File: config.mk
export PLATFORM = asap7
export DESIGN_NAME = mem_port_arbiter_flat
export DESIGN_NICKNAME = d
export VERILOG_FILES = /design/src/rtl/mem_port_arbiter_if.sv /design/src/rtl/mem_port_arbiter.sv /design/src/flat_wrapper.sv
export SDC_FILE = /design/constraint.sdc
export NUM_CORES = 1
export LEC_CHECK = 0
export BUFFER_PORTS_ARGS = -buffer_cell BUFx2_ASAP7_75t_R
export CAP_MARGIN = 20
export CORE_UTILIZATION = 47
export CORNER = WC
export DETAILED_ROUTE_END_ITERATION = 10
export PLACE_DENSITY = 0.79
export SYNTH_ARGS = -nofsm -noshare
export SYNTH_HDL_FRONTEND = slang
export SYNTH_SLANG_ARGS = --single-unit
File: constraint.sdc
# times in ps, capacitances in fF
create_clock -name CLK -period 365 [get_ports CLK]
set_input_delay 36.5 -clock CLK [delete_from_list [all_inputs] [get_ports CLK]]
set_output_delay 36.5 -clock CLK [all_outputs]
set_load 1 [all_outputs]
File: src/rtl/mem_port_arbiter_if.sv
// rtl/mem_port_arbiter_if.sv - fetch/data requester and memory signals of the unified-memory port arbiter
interface mem_port_arbiter_if #(
    parameter int AW = 32,
    parameter int DW = 32
);
    logic          I_REQ;
    logic [AW-1:0] I_ADDR;
    logic          I_RDY;
    logic          I_VLD;
    logic [DW-1:0] I_DATA;
    logic          D_REQ;
    logic          D_WE;
    logic [AW-1:0] D_ADDR;
    logic [DW-1:0] D_WDATA;
    logic          D_RDY;
    logic          D_VLD;
    logic [DW-1:0] D_RDATA;
    logic [AW-1:0] M_ADDR;
    logic [DW-1:0] M_DIN;
    logic          M_WE;
    logic [DW-1:0] M_DOUT;
    logic          BUSY;

    modport slave (
        input  I_REQ, I_ADDR, D_REQ, D_WE, D_ADDR, D_WDATA, M_DOUT,
        output I_RDY, I_VLD, I_DATA, D_RDY, D_VLD, D_RDATA, M_ADDR, M_DIN, M_WE, BUSY
    );

    modport master (
        output I_REQ, I_ADDR, D_REQ, D_WE, D_ADDR, D_WDATA, M_DOUT,
        input  I_RDY, I_VLD, I_DATA, D_RDY, D_VLD, D_RDATA, M_ADDR, M_DIN, M_WE, BUSY
    );
endinterface

File: src/rtl/mem_port_arbiter.sv
// rtl/mem_port_arbiter.sv - shares one single-port memory between fetch and load/store requesters
// Data wins contention; a starvation counter forces a fetch grant after STARVE_MAX data grants.
module mem_port_arbiter #(
    parameter int AW         = 32,
    parameter int DW         = 32,
    parameter int MEM_LAT    = 1,
    parameter int STARVE_MAX = 4
) (
    input  logic               CLK,
    input  logic               RST_X,
    mem_port_arbiter_if.slave  bus
);
    typedef enum logic [1:0] {S_IDLE = 2'd0, S_ACC = 2'd1, S_RSP = 2'd2} state_t;

    localparam logic [3:0] LAT_M1     = 4'(MEM_LAT - 1);
    localparam logic [3:0] STARVE_LIM = 4'(STARVE_MAX);

    state_t        state;
    state_t        state_nxt;
    logic          owner_d;
    logic          acc_rd;
    logic [3:0]    cnt;
    logic [3:0]    starve;
    logic          grant_i;
    logic          grant_d;
    logic [AW-1:0] sel_addr;
    logic [DW-1:0] rd_word;

    // RST_X gates the grants so both RDY read 0 while reset is held
    always_comb begin
        grant_d = 1'b0;
        grant_i = 1'b0;
        if (state == S_IDLE && RST_X) begin
            grant_d = bus.D_REQ && (!bus.I_REQ || starve != STARVE_LIM);
            grant_i = bus.I_REQ && !grant_d;
        end
        sel_addr = grant_d ? bus.D_ADDR : bus.I_ADDR;
        rd_word  = bus.M_DOUT;
    end

    always_ff @(posedge CLK or negedge RST_X) begin
        if (!RST_X) begin
            state <= S_IDLE;
        end else begin
            state <= state_nxt;
        end
    end

    always_comb begin
        state_nxt = state;
        case (state)
            S_IDLE:  if (grant_i || grant_d) state_nxt = S_ACC;
            S_ACC:   if (cnt == 4'd0) state_nxt = S_RSP;
            S_RSP:   state_nxt = S_IDLE;
            default: state_nxt = S_IDLE;
        endcase
    end

    always_comb begin
        bus.I_RDY = grant_i;
        bus.D_RDY = grant_d;
        bus.I_VLD = (state == S_RSP) && !owner_d;
        bus.D_VLD = (state == S_RSP) && owner_d;
        bus.BUSY  = (state != S_IDLE);
    end

    always_ff @(posedge CLK or negedge RST_X) begin
        if (!RST_X) begin
            owner_d     <= 1'b0;
            acc_rd      <= 1'b0;
            cnt         <= 4'd0;
            starve      <= 4'd0;
            bus.M_ADDR  <= '0;
            bus.M_DIN   <= '0;
            bus.M_WE    <= 1'b0;
            bus.I_DATA  <= '0;
            bus.D_RDATA <= '0;
        end else begin
            // write strobe lives only in the first ACC cycle
            bus.M_WE <= 1'b0;
            if (grant_i || grant_d) begin
                owner_d    <= grant_d;
                acc_rd     <= !(grant_d && bus.D_WE);
                bus.M_ADDR <= sel_addr;
                bus.M_DIN  <= bus.D_WDATA;
                bus.M_WE   <= grant_d && bus.D_WE;
                cnt        <= LAT_M1;
            end
            if (state == S_ACC) begin
                if (cnt == 4'd0) begin
                    if (acc_rd && owner_d) begin
                        bus.D_RDATA <= rd_word;
                    end else if (acc_rd) begin
                        bus.I_DATA <= rd_word;
                    end
                end else begin
                    cnt <= cnt - 4'd1;
                end
            end
            if (grant_i || !bus.I_REQ) begin
                starve <= 4'd0;
            end else if (grant_d && starve != STARVE_LIM) begin
                starve <= starve + 4'd1;
            end
        end
    end
endmodule
File: src/flat_wrapper.sv
// flat-port wrapper written by rule: the top's interface ports become plain ports
module mem_port_arbiter_flat 
#(
    parameter int AW         = 32,
    parameter int DW         = 32,
    parameter int MEM_LAT    = 1,
    parameter int STARVE_MAX = 4
)
  (CLK, RST_X, bus_I_REQ, bus_I_ADDR, bus_D_REQ, bus_D_WE, bus_D_ADDR, bus_D_WDATA, bus_M_DOUT, bus_I_RDY, bus_I_VLD, bus_I_DATA, bus_D_RDY, bus_D_VLD, bus_D_RDATA, bus_M_ADDR, bus_M_DIN, bus_M_WE, bus_BUSY);
  mem_port_arbiter_if #(.AW(AW), .DW(DW)) bus_i ();
  input  logic CLK;
  input  logic RST_X;
  input wire logic [$bits(bus_i.I_REQ)-1:0] bus_I_REQ;
  input wire logic [$bits(bus_i.I_ADDR)-1:0] bus_I_ADDR;
  input wire logic [$bits(bus_i.D_REQ)-1:0] bus_D_REQ;
  input wire logic [$bits(bus_i.D_WE)-1:0] bus_D_WE;
  input wire logic [$bits(bus_i.D_ADDR)-1:0] bus_D_ADDR;
  input wire logic [$bits(bus_i.D_WDATA)-1:0] bus_D_WDATA;
  input wire logic [$bits(bus_i.M_DOUT)-1:0] bus_M_DOUT;
  output wire logic [$bits(bus_i.I_RDY)-1:0] bus_I_RDY;
  output wire logic [$bits(bus_i.I_VLD)-1:0] bus_I_VLD;
  output wire logic [$bits(bus_i.I_DATA)-1:0] bus_I_DATA;
  output wire logic [$bits(bus_i.D_RDY)-1:0] bus_D_RDY;
  output wire logic [$bits(bus_i.D_VLD)-1:0] bus_D_VLD;
  output wire logic [$bits(bus_i.D_RDATA)-1:0] bus_D_RDATA;
  output wire logic [$bits(bus_i.M_ADDR)-1:0] bus_M_ADDR;
  output wire logic [$bits(bus_i.M_DIN)-1:0] bus_M_DIN;
  output wire logic [$bits(bus_i.M_WE)-1:0] bus_M_WE;
  output wire logic [$bits(bus_i.BUSY)-1:0] bus_BUSY;
  assign bus_i.I_REQ = bus_I_REQ;
  assign bus_i.I_ADDR = bus_I_ADDR;
  assign bus_i.D_REQ = bus_D_REQ;
  assign bus_i.D_WE = bus_D_WE;
  assign bus_i.D_ADDR = bus_D_ADDR;
  assign bus_i.D_WDATA = bus_D_WDATA;
  assign bus_i.M_DOUT = bus_M_DOUT;
  assign bus_I_RDY = bus_i.I_RDY;
  assign bus_I_VLD = bus_i.I_VLD;
  assign bus_I_DATA = bus_i.I_DATA;
  assign bus_D_RDY = bus_i.D_RDY;
  assign bus_D_VLD = bus_i.D_VLD;
  assign bus_D_RDATA = bus_i.D_RDATA;
  assign bus_M_ADDR = bus_i.M_ADDR;
  assign bus_M_DIN = bus_i.M_DIN;
  assign bus_M_WE = bus_i.M_WE;
  assign bus_BUSY = bus_i.BUSY;
  mem_port_arbiter #(.AW(AW), .DW(DW), .MEM_LAT(MEM_LAT), .STARVE_MAX(STARVE_MAX)) u_core (.CLK(CLK), .RST_X(RST_X), .bus(bus_i));
endmodule
File: asap7_excerpts/config.mk
# From asap7/config.mk (excerpt)
# A value set with ?= is a default, which the design's own settings replace.
export DONT_USE_CELLS          = *x1p*_ASAP7* *xp*_ASAP7*
export DONT_USE_CELLS          += SDF* ICG*
export MIN_ROUTING_LAYER       ?= M2
export MIN_CLK_ROUTING_LAYER   ?= M4
export MAX_ROUTING_LAYER       ?= M7
File: asap7_excerpts/tech.lef
# From asap7/lef/asap7_tech_1x_201209.lef (excerpt)
LAYER M2
  TYPE ROUTING ;
  DIRECTION HORIZONTAL ;
  WIDTH 0.018 ;
  PITCH 0.045 0.036 ;
END M2
LAYER M3
  TYPE ROUTING ;
  DIRECTION VERTICAL ;
  PITCH 0.036 ;
  WIDTH 0.018 ;
END M3
LAYER M4
  TYPE ROUTING ;
  DIRECTION HORIZONTAL ;
  PITCH 0.048 ;
  WIDTH 0.024 ;
END M4
LAYER M5
  TYPE ROUTING ;
  DIRECTION VERTICAL ;
  PITCH 0.048 ;
  WIDTH 0.024 ;
END M5
LAYER M6
  TYPE ROUTING ;
  DIRECTION HORIZONTAL ;
  PITCH 0.064 ;
  WIDTH 0.032 ;
END M6
LAYER M7
  TYPE ROUTING ;
  DIRECTION VERTICAL ;
  PITCH 0.064 ;
  WIDTH 0.032 ;
  TYPE ROUTING ;
  DIRECTION VERTICAL ;
END M7
# From asap7/lef/asap7sc7p5t_28_R_1x_220121a.lef (excerpt)
SITE asap7sc7p5t
  CLASS CORE ;
  SIZE 0.054 BY 0.270 ;
END asap7sc7p5t
File: asap7_excerpts/setRC.tcl
# From asap7/setRC.tcl (excerpt)
# Resistance in kohm and capacitance in fF, per um of wire. Final timing uses extracted values instead.
set_layer_rc -layer M2 -resistance 4.62311E-02 -capacitance 1.84542E-01
set_layer_rc -layer M3 -resistance 3.63251E-02 -capacitance 1.53955E-01
set_layer_rc -layer M4 -resistance 2.03083E-02 -capacitance 1.89434E-01
set_layer_rc -layer M5 -resistance 1.93005E-02 -capacitance 1.71593E-01
set_layer_rc -layer M6 -resistance 1.18619E-02 -capacitance 1.76146E-01
set_layer_rc -layer M7 -resistance 1.25311E-02 -capacitance 1.47030E-01
set_wire_rc -signal -resistance 3.23151E-02 -capacitance 1.73323E-01
set_wire_rc -clock -resistance 5.13971E-02 -capacitance 1.44549E-01
File: asap7_excerpts/cells.lib
/* Parts of the Liberty data used for synthesis and timing (excerpt, values as in the source). It
   holds, for a selection of cell families, the type with the most total area after synthesis of the
   first run. It also covers part of the worst setup path after synthesis of the first run. Delay
   tables are given for some arcs of that path. Units and nominal conditions, the same in each file,
   are given once. Everything else is left out. */
/* asap7/lib/NLDM/asap7sc7p5t_AO_RVT_SS_nldm_211120.lib.gz */
library (asap7sc7p5t_AO_RVT_SS_nldm_211120) {
  delay_model : table_lookup;
  capacitive_load_unit (1,ff);
  leakage_power_unit : "1pW";
  time_unit : "1ps";
  voltage_unit : "1V";
  input_threshold_pct_fall : 50;
  input_threshold_pct_rise : 50;
  nom_temperature : 100;
  nom_voltage : 0.63;
  output_threshold_pct_fall : 50;
  output_threshold_pct_rise : 50;
  slew_lower_threshold_pct_fall : 10;
  slew_lower_threshold_pct_rise : 10;
  slew_upper_threshold_pct_fall : 90;
  slew_upper_threshold_pct_rise : 90;
  operating_conditions (PVT_0P63V_100C) {
    process : 1;
    temperature : 100;
    voltage : 0.63;
  }
  cell (AO21x1_ASAP7_75t_R) {
    area : 0.08748;
    leakage_power () {
      value : 1595.57;
    }
    pin (Y) {
      direction : output;
      function : "(A1 * A2) + (B)";
    }
    pin (A1) {
      direction : input;
      capacitance : 0.514506;
    }
    pin (A2) {
      direction : input;
      capacitance : 0.528252;
    }
    pin (B) {
      direction : input;
      capacitance : 0.529141;
    }
  }
}
/* asap7/lib/NLDM/asap7sc7p5t_INVBUF_RVT_SS_nldm_220122.lib.gz */
library (asap7sc7p5t_INVBUF_RVT_SS_nldm_211120) {
  lu_table_template (delay_template_7x7_x1) {
    variable_1 : input_net_transition;
    variable_2 : total_output_net_capacitance;
  }
  cell (BUFx6f_ASAP7_75t_R) {
    area : 0.1458;
    pin (Y) {
      direction : output;
      function : "A";
      timing () {
        related_pin : "A";
        timing_sense : positive_unate;
        timing_type : combinational;
        cell_rise (delay_template_7x7_x1) {
          index_1 ("5, 10, 20, 40, 80, 160, 320");
          index_2 ("2.88, 5.76, 11.52, 23.04, 46.08, 92.16, 184.32");
          values ( \
            "20.5335, 24.3213, 31.0418, 43.7513, 68.6791, 118.332, 217.476", \
            "22.4354, 26.2877, 32.9521, 45.683, 70.6435, 120.283, 219.439", \
            "26.0903, 29.8465, 36.5101, 49.2132, 74.2049, 123.891, 223.056", \
            "32.6793, 36.4116, 43.1712, 55.8653, 80.8319, 130.511, 229.672", \
            "41.9632, 45.89, 52.7456, 65.4894, 90.5078, 140.126, 239.295", \
            "55.0518, 59.2984, 66.3618, 79.146, 104.113, 153.693, 252.871", \
            "72.2747, 77.3622, 84.9622, 97.9026, 122.668, 172.183, 271.924" \
          );
        }
      }
    }
    pin (A) {
      direction : input;
      capacitance : 1.11924;
    }
  }
  cell (INVx1_ASAP7_75t_R) {
    area : 0.04374;
    leakage_power () {
      value : 707.158;
    }
    pin (Y) {
      direction : output;
      function : "!A";
    }
    pin (A) {
      direction : input;
      capacitance : 0.578766;
    }
  }
}
/* asap7/lib/NLDM/asap7sc7p5t_OA_RVT_SS_nldm_211120.lib.gz */
library (asap7sc7p5t_OA_RVT_SS_nldm_211120) {
  lu_table_template (delay_template_7x7_x1) {
    variable_1 : input_net_transition;
    variable_2 : total_output_net_capacitance;
  }
  cell (OA21x2_ASAP7_75t_R) {
    area : 0.10206;
    pin (Y) {
      direction : output;
      function : "(A1 * B) + (A2 * B)";
      timing () {
        related_pin : "A2";
        timing_sense : positive_unate;
        timing_type : combinational;
        cell_rise (delay_template_7x7_x1) {
          index_1 ("5, 10, 20, 40, 80, 160, 320");
          index_2 ("1.44, 2.88, 5.76, 11.52, 23.04, 46.08, 92.16");
          values ( \
            "29.5848, 35.3592, 45.4641, 64.3641, 101.466, 175.329, 322.85", \
            "31.1378, 36.9426, 47.0642, 66.0335, 103.02, 176.994, 324.393", \
            "34.4244, 40.1702, 50.2731, 69.1992, 106.305, 180.182, 327.698", \
            "40.7443, 46.4653, 56.5357, 75.4078, 112.544, 186.43, 333.962", \
            "50.5105, 56.3339, 66.6191, 85.5884, 122.577, 196.467, 344.012", \
            "64.0367, 69.9439, 80.5234, 99.415, 136.62, 210.302, 357.714", \
            "82.2653, 89.0499, 99.8085, 118.842, 156.047, 230.186, 377.94" \
          );
        }
      }
    }
    pin (A1) {
      direction : input;
      capacitance : 0.513005;
    }
    pin (A2) {
      direction : input;
      capacitance : 0.542924;
    }
    pin (B) {
      direction : input;
      capacitance : 0.531608;
    }
  }
  cell (OA222x2_ASAP7_75t_R) {
    area : 0.17496;
    leakage_power () {
      value : 2877.25;
    }
    pin (Y) {
      direction : output;
      function : "(A1 * B1 * C1) + (A1 * B1 * C2) + (A1 * B2 * C1) + (A1 * B2 * C2) + (A2 * B1 * C1) + (A2 * B1 * C2) + (A2 * B2 * C1) + (A2 * B2 * C2)";
    }
    pin (A1) {
      direction : input;
      capacitance : 0.547698;
    }
    pin (A2) {
      direction : input;
      capacitance : 0.503609;
    }
    pin (B1) {
      direction : input;
      capacitance : 0.502966;
    }
    pin (B2) {
      direction : input;
      capacitance : 0.459645;
    }
    pin (C1) {
      direction : input;
      capacitance : 0.506426;
    }
    pin (C2) {
      direction : input;
      capacitance : 0.476348;
    }
  }
}
/* asap7/lib/NLDM/asap7sc7p5t_SEQ_RVT_SS_nldm_220123.lib */
library (asap7sc7p5t_SEQ_RVT_SS_nldm_220123) {
  cell (DFFASRHQNx1_ASAP7_75t_R) {
    area : 0.37908;
    leakage_power () {
      value : 4004.39;
    }
    pin (QN) {
      direction : output;
      function : "IQN";
    }
    pin (CLK) {
      direction : input;
      capacitance : 0.433982;
    }
    pin (D) {
      direction : input;
      capacitance : 0.527811;
    }
    pin (RESETN) {
      direction : input;
      capacitance : 0.704025;
    }
    pin (SETN) {
      direction : input;
      capacitance : 1.02641;
    }
    ff (IQN,IQNN) {
      clear : "!SETN";
      clocked_on : "CLK";
      next_state : "!D";
      preset : "!RESETN";
    }
  }
}
/* asap7/lib/NLDM/asap7sc7p5t_SIMPLE_RVT_SS_nldm_211120.lib.gz */
library (asap7sc7p5t_SIMPLE_RVT_SS_nldm_211120) {
  lu_table_template (delay_template_7x7_x1) {
    variable_1 : input_net_transition;
    variable_2 : total_output_net_capacitance;
  }
  cell (AND4x1_ASAP7_75t_R) {
    area : 0.10206;
    pin (Y) {
      direction : output;
      function : "(A * B * C * D)";
      timing () {
        related_pin : "B";
        timing_sense : positive_unate;
        timing_type : combinational;
        cell_rise (delay_template_7x7_x1) {
          index_1 ("5, 10, 20, 40, 80, 160, 320");
          index_2 ("0.72, 1.44, 2.88, 5.76, 11.52, 23.04, 46.08");
          values ( \
            "41.2075, 47.7128, 58.716, 78.2764, 115.579, 189.352, 336.595", \
            "42.3584, 48.8892, 59.8913, 79.4636, 116.759, 190.543, 337.783", \
            "44.5637, 51.158, 62.1317, 81.7258, 119.025, 192.821, 340.045", \
            "49.3543, 55.7968, 66.75, 86.3224, 123.52, 197.304, 344.544", \
            "57.5649, 64.2542, 75.4826, 95.1994, 132.571, 206.376, 353.638", \
            "70.1957, 77.0123, 88.434, 108.48, 146.364, 220.27, 367.512", \
            "89.2526, 96.5832, 108.334, 128.777, 166.628, 241.102, 388.857" \
          );
        }
      }
    }
    pin (A) {
      direction : input;
      capacitance : 0.553061;
    }
    pin (B) {
      direction : input;
      capacitance : 0.510941;
    }
    pin (C) {
      direction : input;
      capacitance : 0.507309;
    }
    pin (D) {
      direction : input;
      capacitance : 0.526481;
    }
  }
  cell (NOR2x1_ASAP7_75t_R) {
    area : 0.08748;
    leakage_power () {
      value : 1352.53;
    }
    pin (Y) {
      direction : output;
      function : "(!A * !B)";
    }
    pin (A) {
      direction : input;
      capacitance : 0.940205;
    }
    pin (B) {
      direction : input;
      capacitance : 0.955654;
    }
  }
}
# The excerpt's cells in the synthesized netlist of the first run
[synth_cell_usage]
columns = ["cell_type", "n", "area_um2"]
rows = [
  ["DFFASRHQNx1", 141, 53.450],
  ["AO21x1", 100, 8.748],
  ["INVx1", 141, 6.167],
  ["NOR2x1", 64, 5.599],
  ["OA222x2", 32, 5.599],
  ["OA21x2", 6, 0.612],
  ["BUFx6f", 3, 0.437],
  ["AND4x1", 4, 0.408],
  ["types not in the excerpt (18)", 173, 16.359],
  ["total", 664, 97.380],
]

# Worst setup path after synthesis of the first run, arc by arc
# No wires, ideal clock.
[synth_path_start]
path_type = "reg-to-reg"
launch_clock_arrival_ps = 0.0
[synth_path_arcs]
columns = ["cell_type", "pins", "edge_in_out", "in_slew_ps", "fanout", "load_cap_fF", "arc_delay_ps", "t_out_ps"]
rows = [
  ["DFFASRHQNx1", "CLK -> QN", "rise -> rise", 0.0, 6, 4.06, 104.3, 104.3],
  ["AND4x1", "B -> Y", "rise -> rise", 78.0, 5, 2.83, 74.6, 178.9],
  ["AND5x1", "E -> Y", "rise -> rise", 52.8, 1, 1.12, 69.4, 248.3],
  ["BUFx6f", "A -> Y", "rise -> rise", 31.2, 10, 12.11, 40.9, 289.2],
  ["BUFx3", "A -> Y", "rise -> rise", 34.9, 10, 5.30, 41.5, 330.7],
  ["OA21x2", "A2 -> Y", "rise -> rise", 31.6, 1, 0.53, 34.4, 365.2],
]
[synth_capture]
arrival_ps = 365.2
required_ps = 331.0
path_slack_ps = -34.2

==> impl_metrics.yaml, run 1 <==
floorplanning:
  start_util_pct: 47.38
  die_height_um: 16.39
  boundaryPins: 267
  fp.dieArea_um2: 268.8
  die_w_um: 16.39
  rows: 53
  core_area_um2: 205.5
logic_synthesis:
  yosysWarnings: 1
  syn_area_um2: 97.38
  synthCells: 664
  async_flop_share_pct: 100.0
  synthFlopType: "DFFASRHQNx1"
  synth_cell_type_count: 26
  synth_area_per_cell_um2: 0.1467
  synth_seq_area_share_pct: 54.89
  synth_seq_cells: 141
worst_hold_path:
  min_path_type: "in -> async"
timing:
  hold_ws_ps: -1.508
  rsz0062_at_grt: "yes"
  finalSetupViolCount: 127
  setup_ws_ps: -78.60
  max_freq_mhz: 2254
  maxSlewHeadroom_pct: 17.99
  hold_viol: 5
  drv_slew: 0
  fin_crit_sh_pct: 121.5
  skew_ps: 8.346
  worstMarginPinSlew_ps: 262.4
  post-route-min-period_ps: 443.6
worst_setup_path:
  slowest_delay_ps: 93
  cp.arrival_ps: 407
  endpoint: "bus_D_RDY"
  rr_endpoint: "u_core.bus.M_ADDR[27]$_DFFE_PN0P_"
  r2r_slack_ps: -53
  crit_required_ps: 329
  r2r_cells: 7
  crit-reg2reg-launch: "u_core.starve[1]$_DFFE_PN0P_"
  crit_buf_inv: 3
  critPathKind: "reg -> out"
  critPathTopFamily: "simple AND/OR/NAND/NOR gates"
  cp-end-kind: "output pin"
  start_kind: "register"
  slowest_stage: "DFFASRHQNx1"
  worstPathMaxFanout: 3
  cp.depth: 5
  crit_start: "u_core.starve[1]$_DFFE_PN0P_"
  crit_chain: "INVx1 -> OR5x1 -> BUFx3 -> AND2x4 -> BUFx6f"
detailed_routing:
  via_per_inst: 6.115
  m3_length_mm: 1.425
  wl_m4_um: 394
  drt-wirelength-per-cell_um: 1.871
  route.detailed.drc: 0
  dr.first_iter.drc_count: 135
  vias: 9075
  wirelength_m2_um: 814
  drtAntennaViolNets: 0
  dr.pass1.iters: 4
  drt_wl_total_mm: 2.777
global_routing:
  grt-ovfl-total: 0
  grt_start_max_net_pins: 80
  grt_pass1_wl_mm: 4.135
  grt_pass1_vias: 8594
  grt_util_all_layers_pct: 11.86
cts:
  path_clk_slew_ps: 25
  clk_latency_ps: 123
  cts_sinks: 141
  cts_made_buffers: 17
  cts_root_buffer: "BUFx4"
  cts_max_level: 4
  cts_tree: "built"
  clockBufferDepth: 2
power:
  vdd_drop_max_uv: 4046
  power_leakage_nw: 1841
  p_per_area_nw_per_um2: 9815
status:
  violations: "negative hold slack, negative setup slack"
  status: "complete, but fails checks"
placed_design:
  finalWeightedCongestion: 0.5524
  dpl.hpwl_mm: 1.648
  numPortBuffers: 266
  place_ws_ps: -7.991
  dp.cells: 1178
cells_and_area:
  drive_above_1_share_pct: 56.89
  num_antenna_cells: 0
  fin_nets: 1498
  syn2layout_area_growth_pct: 62.48
  fin_cells: 1484
  utilization_pct: 76.98
run:
  max_cap_viol_count: 0
worst min-delay path: cells and delay by family:
family | cells | cell delay [ps]
buffers and inverters | 3 | 137
cell families after synthesis:
logic type	synth area share, %
AOI/OAI and AO/OA	16.47
buffers and inverters	11.09
DFF	54.89
other	0.04492
and+or+nand+nor	17.50
routing by layer:
layer / vias up / global-route usage [%] / part of all wire (%)
M1: 3355 / - / -
M2: 4734 / 24.43 / 29
M3: 815 / 24.86 / 51
M4: 171 / 5.198 / 14
M5: 0 / 3.769 / 5.1
M6: 0 / 0 / 0
M7: - / 0 / 0
flip-flops by register name (all words and copies together), names as in the netlist:
| register | count |
|---|---|
| u_core.bus.M_DIN | 32 |
| u_core.starve | 4 |
| u_core.bus.M_ADDR | 32 |
| u_core.bus.M_WE | 1 |
| u_core.cnt | 4 |
| u_core.owner_d | 1 |
| u_core.state | 2 |
| u_core.acc_rd | 1 |
| u_core.bus.I_DATA | 32 |
| u_core.bus.D_RDATA | 32 |
worst min-delay path by stage:
stage	from	to	slack, ps	cells after the start
after floorplan	RST_X	u_core.acc_rd$_DFFE_PN0P_	8	0
final	RST_X	u_core.bus.M_DIN[27]$_DFFE_PN0P_	-2	3
after CTS	bus_D_WE	u_core.acc_rd$_DFFE_PN0P_	8	5
after global routing	RST_X	u_core.cnt[1]$_DFF_PN0_	-1	3
after global placement	bus_D_WE	u_core.bus.M_WE$_DFF_PN0_	74	2
after detailed placement	bus_D_WE	u_core.bus.M_WE$_DFF_PN0_	74	2
layout by cell type, fill, tap and decap left out, types with 2 or more instances in the layout:
master,instances
AND2x2,33
AO21x1,100
AND2x4,3
BUFx5,2
NAND2x1,8
BUFx12f,19
OA222x2,32
INVx5,3
INVx3,2
NOR2x1,46
INVx6,3
AND3x1,6
OA211x2,3
OA21x2,6
BUFx6f,28
OR3x1,2
INVx4,3
BUFx2,520
NOR2x2,18
TIEHIx1,141
OAI21x1,4
NAND2x2,2
AND4x1,3
BUFx10,19
INVx1,139
AND5x2,2
DFFASRHQNx1,141
BUFx3,13
OR2x2,64
layout make-up:
cell class	count	area (µm²)
clock buffers	20	3.951
clock inverters	12	1.662
fillers	821	47.33
inverters	141	6.211
multi-input cells	339	35.02
flip-flops and latches	141	53.45
well taps	106	3.091
tie cells	141	6.167
repair buffers	584	48.67
power breakdown:
group / internal, mW / switching (mW)
logic: 0.350 / 0.257
registers: 0.508 / 0.0887
clock network: 0.193 / 0.155
total: 1.05 / 0.500
Yosys cell counts, types with 2 or more instances:
master | n | share of area [%]
DFFASRHQNx1 | 141 | 55
INVx1 | 141 | 6.3
AO21x1 | 100 | 9.0
NOR2x1 | 64 | 5.7
OR2x2 | 64 | 5.7
AND2x2 | 36 | 3.2
OA222x2 | 32 | 5.7
BUFx2 | 18 | 1.3
BUFx3 | 15 | 1.3
NAND2x1 | 10 | 0.90
AND3x1 | 6 | 0.54
BUFx12f | 6 | 1.6
OA21x2 | 6 | 0.63
AND4x1 | 4 | 0.42
OAI21x1 | 4 | 0.48
BUFx6f | 3 | 0.45
OA211x2 | 3 | 0.36
AND5x1 | 2 | 0.24
OR3x1 | 2 | 0.18
timing repair:
item	in CTS	in global routing
pin swaps	4	23
setup buffers	8	24
hold endpoints to repair	213	0
cloned	2	14
endpoints found under the setup margin	90	132
hold buffers	229	0
resized for setup	27	103
stage by stage:
step	cell area [µm²]	TNS (ps)	total power, mW	hold slack, ps
2_1_floorplan	104.3	-1977	0.9025	8.252
3_3_place_gp	126.0	-339.0	1.095	73.71
3_5_place_dp	126.0	-393.7	1.103	74.32
4_1_cts	150.0	-911.8	1.491	7.778
5_1_grt	158.2	-4047	1.602	-1.422
6_report	158.2	-2892	1.553	-1.508
No activity file was read; power rests on OpenSTA's default activity.
==> inputs of run 2 (changes only) <==
- PLACE_DENSITY: 0.79 -> 0.8
- TNS_END_PERCENT: unset -> 5
==> impl_metrics.yaml, run 2 (same netlist as run 1, synthesis figures left out) <==
cells_and_area:
  syn2layout_area_growth_pct: 55.85
  layout_commonest_cell: "BUFx2"
  fin_cells: 1456
  layout_common_cells: "BUFx2, DFFASRHQNx1, TIEHIx1, INVx1, AO21x1"
  multi_input_area_um2: 33.58
  num_antenna_cells: 0
  drive_above_1_share_pct: 54.52
  fin_nets: 1470
  nFillCells: 875
  seq_area_um2: 53.45
floorplanning:
  die_height_um: 16.39
  start_util_pct: 47.38
  rows: 53
  die_w_um: 16.39
  core_area_um2: 205.5
  fp.dieArea_um2: 268.8
  boundaryPins: 267
timing:
  hold_viol: 0
  max_freq_mhz: 2226
  fin_crit_sh_pct: 123.1
  finalSetupViolCount: 110
  drv_slew: 0
  rsz0062_at_grt: "yes"
  worstMarginPinSlew_ps: 233.7
  post-route-min-period_ps: 449.3
  setup_ws_ps: -84.32
  finalSetupTns_ps: -2602
  maxSlewHeadroom_pct: 26.98
  skew_ps: 8.246
  hold_ws_ps: 3.597
power:
  vdd_drop_max_uv: 3872
  power_leakage_nw: 1590
  combPwrFrac_pct: 37.8
  switching_share_pct: 31.84
  switchingPower_uw: 477.5
  p_clk_share_pct: 23.2
  p_per_area_nw_per_um2: 9881
  power.total_mw: 1.500
  power.internal_mw: 1.021
  pwr-share-seq_pct: 39.0
worst_setup_path:
  cp.arrival_ps: 413
  endpoint: "bus_D_RDY"
  crit_start: "u_core.starve[3]$_DFFE_PN0P_"
  crit_required_ps: 329
  r2r_cells: 7
  rr_endpoint: "u_core.bus.M_ADDR[30]$_DFFE_PN0P_"
  r2r_slack_ps: -53
  cp-end-kind: "output pin"
  critPathKind: "reg -> out"
  start_kind: "register"
  worstPathMaxFanout: 3
  crit-reg2reg-launch: "u_core.starve[3]$_DFFE_PN0P_"
cts:
  cts_tree: "built"
  clockBufferDepth: 2
  path_clk_slew_ps: 24
  cts_root_buffer: "BUFx4"
  cts_sinks: 141
  clk_latency_ps: 121
  cts_made_buffers: 17
  cts_max_level: 4
global_routing:
  grt_util_all_layers_pct: 11.71
  grt-ovfl-total: 0
  grt_start_max_net_pins: 67
  grt_pass1_vias: 8569
  grt_pass1_wl_mm: 4.062
detailed_routing:
  drtAntennaViolNets: 0
  via_per_inst: 5.961
  dr.pass1.iters: 4
  drt-wirelength-per-cell_um: 1.785
  route.detailed.drc: 0
  vias: 8679
  dr.first_iter.drc_count: 158
  drt_wl_total_mm: 2.599
status:
  status: "complete, but fails checks"
  violations: "negative setup slack"
placed_design:
  finalWeightedCongestion: 0.5409
  place_ws_ps: -7.590
  numPortBuffers: 266
  dpl.hpwl_mm: 1.687
  dp.cells: 1178
run:
  max_cap_viol_count: 0
worst_hold_path:
  min_path_type: "in -> async"
## run 2: cell type report
cell class / instances / share of cell area (%)
sequential: 141 / 35.22
timing repair buffer: 556 / 28.53
multi-input combinational: 339 / 22.13
inverter: 141 / 4.083
tie: 141 / 4.064
clock buffer: 20 / 2.604
tap: 106 / 2.037
clock inverter: 12 / 1.335
## run 2: what timing repair did
item / in CTS / in global routing
resized for setup: 21 / 29
pin swaps: 2 / 15
setup buffers: 9 / 8
hold buffers: 227 / 1
endpoints found under the setup margin: 69 / 137
cloned: 1 / 0
hold endpoints to repair: 231 / 1
## run 2: power groups by stage
stage	registers [mW]	clock network (mW)	logic, mW
2_1_floorplan	0.578	0	0.323
3_3_place_gp	0.588	0	0.506
3_5_place_dp	0.589	0	0.514
4_1_cts	0.584	0.350	0.553
5_1_grt	0.592	0.362	0.597
6_report	0.585	0.348	0.567
## run 2: worst min path at each step
stage,startpoint,endpoint,slack (ps),depth (start not counted)
after floorplan,RST_X,u_core.acc_rd$_DFFE_PN0P_,8,0
after global routing,RST_X,u_core.bus.M_DIN[27]$_DFFE_PN0P_,1,3
after detailed placement,bus_D_WE,u_core.bus.M_WE$_DFF_PN0_,71,2
after CTS,bus_M_DOUT[1],u_core.bus.I_DATA[1]$_DFFE_PN0P_,0.3,4
after global placement,bus_D_WE,u_core.bus.M_WE$_DFF_PN0_,71,2
final,RST_X,u_core.bus.M_WE$_DFF_PN0_,4,3
## run 2: per-layer routing
layer | track usage, % | routed length, µm
M7 | 0 | 0
M6 | 0 | 0
M5 | 4.688 | 162
M4 | 4.268 | 323
M3 | 24.86 | 1323
M2 | 23.66 | 790
## run 2: critical path, cell delays in order, from the launching register on
cell and delay [ps]:
DFFASRHQNx1 91, INVx1 23, OR5x1 83, BUFx3 39, AND2x4 31, BUFx6f 25
## run 2: stage by stage
step / cell area (µm²) / util, %
global placement: 125.9 / 61.23
global route: 151.8 / 73.83
CTS: 149.9 / 72.93
finish: 151.8 / 73.83
detailed placement: 125.9 / 61.23
floorplan: 104.1 / -
